<file path="src/rtl/fetch_pkg.sv">
// Shared fetch-side types and constants, used by the fetch/decode queue and by later stages.
package fetch_pkg;

  localparam int unsigned FDQ_DEFAULT_DEPTH = 4;
  localparam int unsigned SEQ_NUM_BITS      = 5;

  typedef struct packed {
    logic [31:0]             inst;
    logic [31:0]             pc;
    logic [SEQ_NUM_BITS-1:0] seq_num;
  } fdq_entry_t;

endpackage

</file>
<file path="src/rtl/fdq_ptr_ctrl.sv">
// Head/tail/occupancy bookkeeping for the fetch/decode queue, including squash.
module fdq_ptr_ctrl #(
  parameter int unsigned p_depth = 4,
  localparam int unsigned PtrW   = $clog2(p_depth),
  localparam int unsigned CntW   = PtrW + 1
) (
  input  logic            clk,
  input  logic            rst,
  input  logic            enq,
  input  logic            deq,
  input  logic            squash,
  output logic [PtrW-1:0] head,
  output logic [PtrW-1:0] tail,
  output logic [CntW-1:0] count,
  output logic            full,
  output logic            empty
);

  logic [PtrW-1:0] head_q, head_d, tail_q, tail_d;
  logic [CntW-1:0] count_q, count_d;

  always_comb begin
    head_d  = head_q;
    tail_d  = tail_q;
    count_d = count_q;
    if (squash) begin
      // Drop everything by collapsing head onto tail; the tail itself never moves on squash.
      head_d  = tail_q;
      count_d = '0;
    end else begin
      if (enq) tail_d = tail_q + PtrW'(1);
      if (deq) head_d = head_q + PtrW'(1);
      case ({enq, deq})
        2'b10:   count_d = count_q + CntW'(1);
        2'b01:   count_d = count_q - CntW'(1);
        default: count_d = count_q;
      endcase
    end
  end

  always_ff @(posedge clk) begin
    if (rst) begin
      head_q  <= '0;
      tail_q  <= '0;
      count_q <= '0;
    end else begin
      head_q  <= head_d;
      tail_q  <= tail_d;
      count_q <= count_d;
    end
  end

  assign head  = head_q;
  assign tail  = tail_q;
  assign count = count_q;
  assign full  = (count_q == CntW'(p_depth));
  assign empty = (count_q == '0);

endmodule

</file>
<file path="src/rtl/fetch_decode_queue.sv">
// Fetch-to-decode instruction buffer with sequence-number tagging and squash.
// Define FETCH_DECODE_QUEUE_BYPASS_EN for a zero-latency path when the queue is empty.
module fetch_decode_queue
  import fetch_pkg::*;
#(
  parameter int unsigned p_depth        = FDQ_DEFAULT_DEPTH,
  parameter int unsigned p_seq_num_bits = SEQ_NUM_BITS
) (
  input  logic                      clk,
  input  logic                      rst,
  input  logic                      f_val,
  output logic                      f_rdy,
  input  logic [31:0]               f_inst,
  input  logic [31:0]               f_pc,
  output logic                      d_val,
  input  logic                      d_rdy,
  output logic [31:0]               d_inst,
  output logic [31:0]               d_pc,
  output logic [p_seq_num_bits-1:0] d_seq_num,
  input  logic                      squash
);

  localparam int unsigned PtrW = $clog2(p_depth);

  logic [PtrW-1:0]           head, tail;
  logic [PtrW:0]             count;
  logic                      full, empty;
  logic                      enq, deq, bypass_take;
  logic [p_seq_num_bits-1:0] seq_ctr_q;

  logic [31:0]               inst_mem [p_depth];
  logic [31:0]               pc_mem   [p_depth];
  logic [p_seq_num_bits-1:0] seq_mem  [p_depth];

  assign f_rdy = ~full & ~squash;

`ifdef FETCH_DECODE_QUEUE_BYPASS_EN
  logic bypass;
  assign bypass      = empty & ~squash;
  assign bypass_take = bypass & f_val & d_rdy;
  assign d_val       = bypass ? f_val  : ~empty;
  assign d_inst      = bypass ? f_inst : inst_mem[head];
  assign d_pc        = bypass ? f_pc   : pc_mem[head];
  assign d_seq_num   = bypass ? seq_ctr_q : seq_mem[head];
`else
  assign bypass_take = 1'b0;
  assign d_val       = ~empty;
  assign d_inst      = inst_mem[head];
  assign d_pc        = pc_mem[head];
  assign d_seq_num   = seq_mem[head];
`endif

  // A bypassed instruction is consumed directly and never occupies a slot.
  assign enq = f_val & f_rdy & ~bypass_take;
  assign deq = d_val & d_rdy & ~empty;

  fdq_ptr_ctrl #(
    .p_depth (p_depth)
  ) u_ptr_ctrl (
    .clk    (clk),
    .rst    (rst),
    .enq    (enq),
    .deq    (deq),
    .squash (squash),
    .head   (head),
    .tail   (tail),
    .count  (count),
    .full   (full),
    .empty  (empty)
  );

  always_ff @(posedge clk) begin
    if (enq) begin
      inst_mem[tail] <= f_inst;
      pc_mem[tail]   <= f_pc;
      seq_mem[tail]  <= seq_ctr_q;
    end
  end

  // Counts every accepted instruction, bypassed or not; squash leaves it alone.
  always_ff @(posedge clk) begin
    if (rst) begin
      seq_ctr_q <= '0;
    end else if (f_val & f_rdy) begin
      seq_ctr_q <= seq_ctr_q + p_seq_num_bits'(1);
    end
  end

endmodule

</file>
<file path="config.mk">
export PLATFORM = ihp-sg13g2
export DESIGN_NAME = fetch_decode_queue
export DESIGN_NICKNAME = d
export VERILOG_FILES = /design/src/rtl/fetch_pkg.sv /design/src/rtl/fdq_ptr_ctrl.sv /design/src/rtl/fetch_decode_queue.sv
export SDC_FILE = /design/constraint.sdc
export NUM_CORES = 1
export LEC_CHECK = 0
export BUFFER_PORTS_ARGS = -buffer_cell sg13g2_buf_4
export CAP_MARGIN = 10
export CORE_ASPECT_RATIO = 1.75
export CORE_MARGIN = 24
export CORE_UTILIZATION = 52
export DETAILED_ROUTE_END_ITERATION = 8
export PLACE_DENSITY = 0.74
export REMOVE_ABC_BUFFERS = 1
export SYNTH_ARGS = -nofsm -noshare
export SYNTH_HDL_FRONTEND = slang
export SYNTH_SLANG_ARGS = --single-unit
</file>
<file path="constraint.sdc">
create_clock -name clk -period 1.3 [get_ports clk]
set_input_delay 0.13 -clock clk [delete_from_list [all_inputs] [get_ports clk]]
set_output_delay 0.13 -clock clk [all_outputs]
set_load 0.05 [all_outputs]
</file>
Word level (Yosys, flattened, before mapping)
Memory sizes are Yosys's and may differ from the RTL's. A register that Yosys moved wholly into a read port is not among the register bits.
Cells that the tools add are included.
{"block": "op_classes", "n_addsub": 5, "n_eq_ne": 3, "mux": 11, "bitwise": 7, "reduce_logical": 5}
{"cell": "two-way mux 2 bit", "count": 8}
{"cell": "one-hot mux 3 bit (2 select lines)", "count": 1}
{"cell": "adder 5 x 1 -> 5 bit, second input constant", "count": 1}
{"cell": "adder 2 x 1 -> 2 bit, second input constant", "count": 2}
{"cell": "bitwise AND 1 bit", "count": 4}
{"cell": "nonzero test 2 bit", "count": 2}
{"cell": "adder 3 x 1 -> 3 bit, second input constant", "count": 1}
{"cell": "equality test 3 bit, second input constant", "count": 1}
{"cell": "logical NOT 3 bit", "count": 1}
{"cell": "NOT 1 bit", "count": 3}
{"cell": "subtractor 3 x 1 -> 3 bit, second input constant", "count": 1}
{"cell": "equality test 2 x 1 -> 1 bit, second input constant", "count": 1}
{"cell": "equality test 2 bit, second input constant", "count": 1}
{"cell": "two-way mux 1 bit", "count": 2}
{"cell": "AND reduction 2 bit", "count": 1}
{"cell": "OR reduction 2 bit", "count": 1}
{"block": "word_totals", "regBits": 12, "ramBits": 276, "inputBits": 69, "out_inout_bits": 71, "word_cells": 38, "memories": 3}
{"name": "inst_mem", "depth": 4, "word_bits": 32, "rd": 1, "rd_ports_with_merged_regs": 1, "wr": 1, "line": "fetch_decode_queue.sv:31", "source": "logic [31:0] inst_mem [p_depth];"}
{"name": "pc_mem", "depth": 4, "word_bits": 32, "rd": 1, "rd_ports_with_merged_regs": 1, "wr": 1, "line": "fetch_decode_queue.sv:32", "source": "logic [31:0] pc_mem [p_depth];"}
{"name": "seq_mem", "depth": 4, "word_bits": 5, "rd": 1, "rd_ports_with_merged_regs": 1, "wr": 1, "line": "fetch_decode_queue.sv:33", "source": "logic [p_seq_num_bits-1:0] seq_mem [p_depth];"}

Longest topological paths before layout
Gate-level depths: netlist of the first run.
{"block": "depth", "word_depth": 8, "mapped_depth": 9, "mapped_depth_nobuf": 4}

Hierarchy
A second synthesis of the first run with hierarchy kept.
{"block": "hier_totals", "hier_cells": 756, "hier_area_um2": 23282.3}
{"mod": "fetch_decode_queue", "instances": 1, "cells_each": 714, "area_each_um2": 22571.1, "seq_area_each_um2": 13765.9}
{"mod": "fdq_ptr_ctrl", "instances": 1, "cells_each": 42, "area_each_um2": 711.2, "seq_area_each_um2": 342.9}

Worst setup path after synthesis of the first run
No wires, ideal clock.
{"block": "synth_timing", "path_type": "register to output", "start": "register with a tool-made name", "end": "output port d_inst[10]", "t_arrival_ns": 1.116, "t_required_ns": 1.170, "setup_slack_ns": 0.054, "path_stages_with_launch": 5, "path_buffers": 3, "cell_sequence": "dfrbpq_1 buf_2 buf_2 buf_2 mux4_1"}
{"element": "end: declaration", "line": "fetch_decode_queue.sv:17", "source": "output logic [31:0] d_inst,"}

==> out/summary.txt, run 1 <==
fraction of the mapped netlist area in simple logic gates: 0.01379
register area share after synthesis: 0.6068
GRT overflow: 0
ranking of synthesized cells by area: dfrbpq_1, mux2_1, mux4_1
clock buffer depth: 3
Global Route Usage Sum: 0.07645
max-fanout violation count: 0
largest net degree at the start of global routing: 9
peak supply drop: 8.826 mV
minimum clock period: 1283 ps
Tapcells: 0
largest area contributor in the netlist: dfrbpq_1
final wirelength: 39,300 um
Initial Util: 0.5292
worst hold path type: in2reg
Antenna Cells: 0
Lkg Pwr: 1.100 uW
Post-route DRC: 0
period utilisation layout: 0.9871
RSZ-0062 raised after global routing: true
First-pass DRT Iterations: 4
initial antenna violation count: 0
data arrival time of the worst path: 1150 ps
largest family of logic cells by synthesized area: multiplexers
Worst-path clk slew: 30 ps
status: complete, no violations
clock sink count: 290
Crit Path Max Fanout: 8
YS warnings: 1
P per Cell Area: 842.0 nW/um2
DIE HEIGHT: 328.7 um
compound-cell area share of the yosys netlist: 0.007672
gpl congestion: 0.4890
first-pass GRT wire length: 60,050 um
Ports: 140
Hold WS: 33.62 ps
CP max stage cell: mux4_1
Die X: 208.4 um
die area: 68,500 um2
DP HPWL: 29,540 um
Slew Limit Fails: 0
top layer in use: Metal4
Reg area: 14,210 um2
vias in the first global route: 8,283
crit-path most repeated cell: buf_4
wire per inst: 29.50 um
synthesized instance count: 761
Synth-to-Final Area Change: 33.37%
Max Cap Viol: 0
Metal2 wire length: 22,570 um
routed vias/inst: 5.450
share of layout cells above drive strength 1: 0.2005
area share of xor/xnor cells in the synthesized design: 0.003100
PortBufs: 139
FP Rows: 73
worst skew pair latency: 310 ps
Yosys reg bits: 290
slew at the pin closest to its max-slew limit: 192.9 ps
top-area cell type share of the netlist area: 0.6068
CP peak stage delay: 270 ps
routed vias: 7,260
Setup crit end kind: primary output
Fill cells: 1,773
core area: 44,240 um2
Fin Clk Skew: 5.487 ps
delay-heaviest family, CP: buffers and inverters
Yosys cell types: 27
worst path cell trace: buf_8 > buf_4 > mux4_1 > buf_4
Final nets: 1,399
Cell Area, Synth: 23,410 um2
startpoint types: flip-flop
max_slew headroom: 0.9231
setup violators final: 0
post-synthesis mux area share: 0.3277
level count of the clock H-tree: 3
final hold vios: 0
Num CTS Buffers: 46
DR WL Metal4: 197 um
DRT antenna net count: 0
area of the multi-input gates: 8254 um2
CTS tree: built
Buf/Inv on CP: 3
Fmax: 0.7793 GHz
CTS root buf: buf_8
Critical Path RT: 1170 ps
Metal3 WL post-DR: 16,540 um
final core utilization: 0.7058
DR iter-0 viols: 220
Worst Path Class, Setup: reg2out
Avg Inst Size Synth: 30.77 um2
## registers in the layout (all words and copies together), names as in the netlist, named ones only
register and cells:
inst_mem 128, pc_mem 128, seq_mem 20, seq_ctr_q 5
u_ptr_ctrl.count 3, u_ptr_ctrl.head 2, u_ptr_ctrl.tail 2
## metal layers
layer,global-route usage,up-vias
Metal5,0,-
Metal4,0,0
Metal3,0.1190,24
Metal1,-,3998
Metal2,0.1940,3238
## per-stage QoR
| step | worst slack [ps] | cell area (um2) | TNS [ps] | power (uW) | cells |
|---|---|---|---|---|---|
| after detailed placement | 10.40 | 27790 | 0 | 18570 | 1218 |
| after global routing | -64.05 | 31230 | -1186 | 27090 | 1332 |
| after floorplan | -2033 | 24590 | -579340 | 17570 | 990 |
| final | 16.77 | 31230 | 0 | 26290 | 1332 |
| after global placement | 23.69 | 27790 | 0 | 18480 | 1218 |
| after CTS | -26.45 | 30400 | -339.2 | 26340 | 1293 |
## repair_timing
action	CTS	global route
resized for setup	22	23
hold buffers	24	38
pin swaps	0	1
setup buffers	1	1
endpoints found under the setup margin	65	68
endpoints found under the hold margin	43	90
## cells by family after synthesis
kind of cell / Yosys count
muxes: 347
DFF: 290
buffers and inverters: 66
and+or+nand+nor: 34
AOI/OAI and AO/OA: 18
xor gates and xnor gates: 5
other: 1
## where the power goes
part | switching, uW | internal [uW] | total (uW)
clock | 2570 | 5070 | 7640
combinational | 1690 | 2120 | 3810
sequential | 570 | 14300 | 14800
total | 4820 | 21500 | 26300
## worst reg2reg max path, delay by kind of cell, from the launching register on
| family | cells | stage delay (ps) |
|---|---|---|
| and+or+nand+nor | 2 | 190 |
| buffers and inverters | 3 | 410 |
| AOI/OAI and AO/OA | 1 | 150 |
| DFF | 1 | 170 |
| muxes | 1 | 180 |
## cells in the final DEF, fill, tap and decap left out, drive strengths merged
| cell | count |
|---|---|
| dfrbpq | 290 |
| a221oi | 1 |
| or3 | 3 |
| or2 | 1 |
| nand3 | 1 |
| buf | 280 |
| tiehi | 290 |
| a21oi | 8 |
| nand2 | 5 |
| a21o | 3 |
| o21ai | 6 |
| mux4 | 69 |
| nor2 | 7 |
| dlygate4sd3 | 62 |
| nor3 | 6 |
| mux2 | 278 |
| nor2b | 6 |
| nand3b | 2 |
| nand2b | 3 |
| xor2 | 2 |
| xnor2 | 3 |
| inv | 6 |
## final timing paths
kind	end	startpoint	depth (start not counted)	slack, ps
worst max register to register	pc_mem[0][12]	u_ptr_ctrl.count[0]	7	90
worst min register to register	inst_mem[1][17]	inst_mem[1][17]	1	310
worst max-delay path	d_inst[16]	flip-flop	4	20
worst min-delay path	pc_mem[2][18]	f_pc[18]	2	30
## cell usage after synthesis, drive strengths merged
| cell | instances |
|---|---|
| a21o | 3 |
| a21oi | 8 |
| a221oi | 1 |
| buf | 60 |
| dfrbpq | 290 |
| inv | 6 |
| mux2 | 278 |
| mux4 | 69 |
| nand2 | 5 |
| nand2b | 3 |
| nand3 | 1 |
| nand3b | 2 |
| nor2 | 7 |
| nor2b | 6 |
| nor3 | 6 |
| o21ai | 6 |
| or2 | 1 |
| or3 | 3 |
| tiehi | 1 |
| xnor2 | 3 |
| xor2 | 2 |
## area by class of cell
| type | count | share of cell area |
|---|---|---|
| tie | 290 | 0.06740 |
| clock buffer | 50 | 0.06636 |
| inverter | 6 | 0.001046 |
| timing repair buffer | 292 | 0.1458 |
| sequential | 290 | 0.4551 |
| multi-input combinational | 404 | 0.2643 |
Power figures use the tool's default switching activity.
==> run 2, diff against run 1 <==
--- a/config.mk
+++ b/config.mk
@@ -11,7 +11,8 @@
 export CORE_MARGIN = 24
 export CORE_UTILIZATION = 52
 export DETAILED_ROUTE_END_ITERATION = 8
-export PLACE_DENSITY = 0.74
+export GPL_ROUTABILITY_DRIVEN = 1
+export PLACE_DENSITY = 0.77
 export REMOVE_ABC_BUFFERS = 1
 export SYNTH_ARGS = -nofsm -noshare
 export SYNTH_HDL_FRONTEND = slang
==> constraint.sdc (replaced) <==
create_clock -name clk -period 1.1 [get_ports clk]
set_input_delay 0.11 -clock clk [delete_from_list [all_inputs] [get_ports clk]]
set_output_delay 0.11 -clock clk [all_outputs]
set_load 0.05 [all_outputs]
==> run 2 against run 1 <==
The flow now finishes with violations (setup timing). Count of clock-buffer cells in the layout unchanged. Critical endpoint is now d_inst[10]. Setup slack got worse by 190 ps. Core utilization increased by 4.6 points. Via count rose by 3.0%. Combinational power rose by 26%. Wire length is 3.5% higher. Sequential power increased by 19%.
==> out/summary.txt, run 2 (synthesis results as in run 1) <==
Fin Clk Skew: 6.774 ps (+1.287 ps)
worst hold path type: in2reg
Slew Limit Fails: 0 (unchanged)
largest net degree at the start of global routing: 9 (unchanged)
clock sink count: 290 (unchanged)
Final nets: 1,445 (+3.3%)
Max Cap Viol: 0 (unchanged)
leading cell type in the layout, fill and taps excluded: tiehi
final hold vios: 0 (unchanged)
pre-CTS setup slack: -59.36 ps (-69.77 ps)
worst skew pair latency: 310 ps (about the same)
Setup crit end kind: primary output
DIE HEIGHT: 328.7 um (unchanged)
GRT overflow: 0 (unchanged)
largest registers: inst_mem x128, pc_mem x128, seq_mem x20
first-pass GRT wire length: 62,010 um (+3.3%)
core area: 44,240 um2 (unchanged)
DR WL Metal4: 467 um (+140%)
startpoint types: flip-flop
DP HPWL: 29,940 um (+1.4%)
CTS root buf: buf_8
First-pass DRT Iterations: 4 (unchanged)
Worst-path clk slew: 30 ps (about the same)
period utilisation layout: 1.155
setup violators final: 252 (+252)
Final Instance Area: 33,260 um2 (+6.5%)
DRT antenna net count: 0 (unchanged)
Crit Path Max Fanout: 8 (unchanged)
Post-route DRC: 0 (unchanged)
wire per inst: 29.53 um (about the same)
Metal3 WL post-DR: 17,100 um (+3.4%)
Worst Path Class, Setup: reg2out
area of the multi-input gates: 8266 um2 (+0.15%)
routed vias: 7,477 (+3.0%)
peak supply drop: 6.888 mV (-22%)
status: complete, but fails checks
level count of the clock H-tree: 3 (unchanged)
Tapcells: 0 (unchanged)
Initial Util: 0.5292 (unchanged)
Antenna Cells: 0 (unchanged)
placed cell areas: 28,480 um2 (+2.5%)
Global Route Usage Sum: 0.07864 (+0.002189)
gpl congestion: 0.4948 (+1.2%)
Critical Path RT: 990 ps (-180 ps)
CTS tree: built
Ports: 140 (unchanged)
Num CTS Buffers: 46 (unchanged)
vias in the first global route: 8,608 (+3.9%)
max_slew headroom: 0.9313 (+0.008233)
Metal2 wire length: 23,130 um (+2.5%)
RSZ-0062 raised after global routing: true
die area: 68,500 um2 (unchanged)
data arrival time of the worst path: 1160 ps (about the same)
DR iter-0 viols: 224 (+1.8%)
Die X: 208.4 um (unchanged)
share of layout cells above drive strength 1: 0.2163 (+0.01580)
minimum clock period: 1271 ps
FP Rows: 73 (unchanged)
failing checks: setup timing
post-route insts no fill: 1,378 (+3.5%)
P per Cell Area: 944.4 nW/um2 (+12%)
most frequent cells in the layout: tiehi, dfrbpq_1, mux2_1, buf_4, buf_16
slew at the pin closest to its max-slew limit: 172.3 ps (-20.64 ps)
Setup WS post-layout: -170.9 ps (-187.7 ps)
Hold WS: 57.63 ps (+24.01 ps)
Reg area: 14,210 um2 (unchanged)
PortBufs: 139 (unchanged)
clock buffer depth: 3 (unchanged)
Fmax: 0.7868 GHz
final wirelength: 40,690 um (+3.5%)
Lkg Pwr: 1.053 uW (-4.3%)
initial antenna violation count: 0 (unchanged)
max-fanout violation count: 0 (unchanged)
Fill cells: 1,547 (-13%)
routed vias/inst: 5.426 (-0.45%)
Placed Cells: 1,228 (+0.82%)
Synth-to-Final Area Change: 42.04%
[run 2: cell count changes in the layout (fill, tap and decap cells not counted), sizes merged]
| cell | change |
|---|---|
| buf | +43 |
| dlygate4sd3 | +3 |
[run 2: where the power goes]
group	total, uW	switching [uW]	internal [uW]
Sequential	17600	691	16900
Clock	9050	3060	5990
Combinational	4790	2060	2740
[run 2: cell type report]
type | instances | area share
Clock buffer | 50 | 0.06231
Inverter | 6 | 0.0009821
Multi-Input combinational cell | 404 | 0.2486
Sequential cell | 290 | 0.4273
Tie cell | 290 | 0.06329
Timing Repair Buffer | 338 | 0.1976
[run 2: metal layers]
metal   share of wire  vias up  track usage
Metal3           0.42       40       0.1213
Metal1              -     4096            -
Metal5              0        -            0
Metal2           0.57     3341       0.2009
Metal4          0.011        0            0
[run 2: final timing paths]
kind | slack [ps] | startpoint | cells past startpoint | end
max | -170 | flip-flop | 4 | d_inst[10]
min | 60 | d_rdy | 3 | u_ptr_ctrl.count[1]
min reg2reg | 310 | inst_mem[0][25] | 1 | inst_mem[0][25]
max reg2reg | -60 | u_ptr_ctrl.count[0] | 9 | pc_mem[3][13]
[run 2: through the flow]
step / util / TNS (ps) / power, uW
4_1_cts: 0.7309 / -12680 / 31420
3_5_place_dp: 0.6438 / -6935 / 22020
2_1_floorplan: - / -647260 / 20760
5_1_grt: 0.7517 / -37980 / 32330
3_3_place_gp: 0.6438 / -3941 / 21900
6_report: 0.7517 / -12950 / 31410
[run 2: what timing repair did]
item,in CTS,in global routing
setup endpoints to repair,148,284
resized for setup,55,56
gates cloned,0,0
hold endpoints to repair,250,0
setup buffers,9,29
hold buffers,65,0
pin swaps,2,3
[run 2: worst max-delay path: stages, from the launching register on]
cell and delay (ps):
dfrbpq_2 210, buf_8 120, buf_8 120, mux4_1 270, buf_4 130
==> run 3, diff against run 2 <==
--- a/config.mk
+++ b/config.mk
@@ -10,6 +10,7 @@
 export CORE_ASPECT_RATIO = 1.75
 export CORE_MARGIN = 24
 export CORE_UTILIZATION = 52
+export CTS_BUF_LIST = sg13g2_buf_16
 export DETAILED_ROUTE_END_ITERATION = 8
 export GPL_ROUTABILITY_DRIVEN = 1
 export PLACE_DENSITY = 0.77
==> run 3 against run 2 <==
The run still ends with setup timing unresolved. Sequential cell count unchanged. Combinational power fell by 3%. Critical path depth unchanged. Cell area decreased by 2.8%. Setup slack improved by 46 ps. Worst hold slack got worse by 8.6 ps. Via count decreased by 2.4%. Die area unchanged. Largest power group unchanged. Clock power increased by 7.5%. Fmax is 3.8% higher.
==> out/summary.txt, run 3 (synthesis results as in run 1) <==
status: complete, but fails checks
failing checks: setup timing
peak supply drop: 9.061 mV (+32%)
leading cell type in the layout, fill and taps excluded: tiehi
routed vias/inst: 5.569 (+2.6%)
clock power share: 0.305 (+0.017)
initial antenna violation count: 0 (unchanged)
Final Instance Area: 32,320 um2 (-2.8%)
share of power burned in registers: 0.550 (-0.009)
FP Rows: 73 (unchanged)
Global Route Usage Sum: 0.07769 (-0.0009522)
placed cell areas: 28,480 um2 (unchanged)
Fin Clk Skew: 4.370 ps (-2.404 ps)
Worst Reg-to-Reg Cells: 7 (-2)
max-fanout violation count: 0 (unchanged)
wire per inst: 30.40 um (+2.9%)
Setup WS post-layout: -124.6 ps (+46.38 ps)
largest registers: inst_mem x128, pc_mem x128, seq_mem x20
First-pass DRT Iterations: 4 (unchanged)
Antenna Cells: 0 (unchanged)
Metal3 WL post-DR: 16,970 um (-0.76%)
Worst-path clk slew: 20 ps (about the same)
startpoint types: flip-flop
share of layout cells above drive strength 1: 0.2258 (+0.009526)
Synth-to-Final Area Change: 38.03%
Critical Path RT: 990 ps (about the same)
Post-route DRC: 0 (unchanged)
Final nets: 1,378 (-4.6%)
hold path cells: 2 (-1)
Fmax: 0.8166 GHz (+3.8%)
worst skew pair latency: 260 ps (-50 ps)
setup violators final: 169 (-33%)
hold_sp: f_inst[17]
Ports: 140 (unchanged)
worst hold path type: in2reg
clock buffer depth: 3 (unchanged)
CTS root buf: buf_16
Comb pwr share: 0.145 (-0.008)
clock sink count: 290 (unchanged)
Num CTS Buffers: 46 (unchanged)
core area: 44,240 um2 (unchanged)
Worst Path Class, Setup: reg2out
data arrival time of the worst path: 1110 ps (-50 ps)
Die X: 208.4 um (unchanged)
most frequent cells in the layout: tiehi, dfrbpq_1, mux2_1, buf_4, buf_16
RSZ-0062 raised after global routing: true
first-pass GRT wire length: 60,830 um (-1.9%)
die area: 68,500 um2 (unchanged)
Tapcells: 0 (unchanged)
period utilisation layout: 1.113 (-0.04217)
GRT overflow: 0 (unchanged)
Slew Limit Fails: 0 (unchanged)
Switching Share: 0.1828 (-0.002056)
Hold WS: 49.00 ps (-8.626 ps)
final hold vios: 0 (unchanged)
level count of the clock H-tree: 3 (unchanged)
routed vias: 7,301 (-2.4%)
Crit Path Max Fanout: 8 (unchanged)
sw power: 5838 uW (+0.54%)
DP HPWL: 29,940 um (unchanged)
Initial Util: 0.5292 (unchanged)
DRT antenna net count: 0 (unchanged)
RR Endpoint: inst_mem[0][28]
P per Cell Area: 988.0 nW/um2 (+4.6%)
PortBufs: 139 (unchanged)
DR WL Metal4: 297 um (-36%)
vias in the first global route: 8,357 (-2.9%)
largest net degree at the start of global routing: 9 (unchanged)
Int Power: 26,090 uW (+1.9%)
Setup crit end kind: primary output
max_slew headroom: 0.9313 (about the same)
slew at the pin closest to its max-slew limit: 172.3 ps (-0.006199 ps)
DIE HEIGHT: 328.7 um (unchanged)
Reg-to-Reg Start: u_ptr_ctrl.count[0]
minimum clock period: 1225 ps (-46.38 ps)
DR iter-0 viols: 237 (+5.8%)
Max Cap Viol: 0 (unchanged)
hold worst-path end: inst_mem[1][17]
flop2flop setup slack: -30 ps (+30 ps)
final wirelength: 39,850 um (-2.1%)
Metal2 wire length: 22,590 um (-2.3%)
gpl congestion: 0.4948 (unchanged)
Lkg Pwr: 1.084 uW (+3.0%)
CTS tree: built
run 3: worst max-delay path, cell delays in order, from the launching register on:
cell and delay (ps):
dfrbpq_2 210, buf_8 120, buf_8 120, mux4_1 270, buf_4 130
run 3: how the worst max path moves through the flow:
stage,from,to,slack (ps),depth (start not counted)
after floorplan,u_ptr_ctrl.count[0],inst_mem[0][0],-2230,4
after global placement,u_ptr_ctrl.count[0],inst_mem[0][26],-50,7
after detailed placement,f_val,inst_mem[2][27],-60,8
after CTS,flip-flop,d_inst[0],-160,5
after global routing,flip-flop,d_inst[0],-210,5
final,flip-flop,d_inst[10],-120,4
run 3: timing repair:
item,4_1_cts,5_1_grt
hold endpoints to repair,3,0
resized for setup,54,55
setup buffers,9,26
pin swaps,1,3
hold buffers,1,0
endpoints found under the setup margin,138,274
run 3: metrics by stage:
stage          setup WS [ps]  TNS [ps]  power (uW)  utilization  cells
2_1_floorplan          -2233   -647260       20760            -    990
3_3_place_gp          -46.79     -3941       21900       0.6438   1228
3_5_place_dp          -59.36     -6935       22020       0.6438   1228
4_1_cts               -164.9     -9606       31970       0.7117   1288
5_1_grt               -211.0    -24680       32870       0.7305   1311
6_report              -124.6     -5505       31930       0.7305   1311
run 3: power by group through the flow:
stage	Sequential (uW)	Clock, uW	Combinational [uW]
after floorplan	17400	0	3320
after global placement	17600	0	4290
after detailed placement	17700	0	4350
after CTS	17600	9830	4570
after global routing	17700	10200	4950
final	17600	9730	4640
run 3: area by class of cell:
type	count	area, um2
Fill cell	1639	11920
Timing Repair Buffer	271	5434
Tie cell	290	2105
Clock buffer	50	2268
Sequential cell	290	14210
Multi-Input combinational cell	404	8266
Inverter	6	32.66
run 3: routing by layer:
layer,share of wire,vias to the layer above,global-route usage
Metal4,0.0075,0,0
Metal2,0.57,3307,0.1985
Metal5,0,-,0
Metal1,-,3958,-
Metal3,0.43,36,0.1198
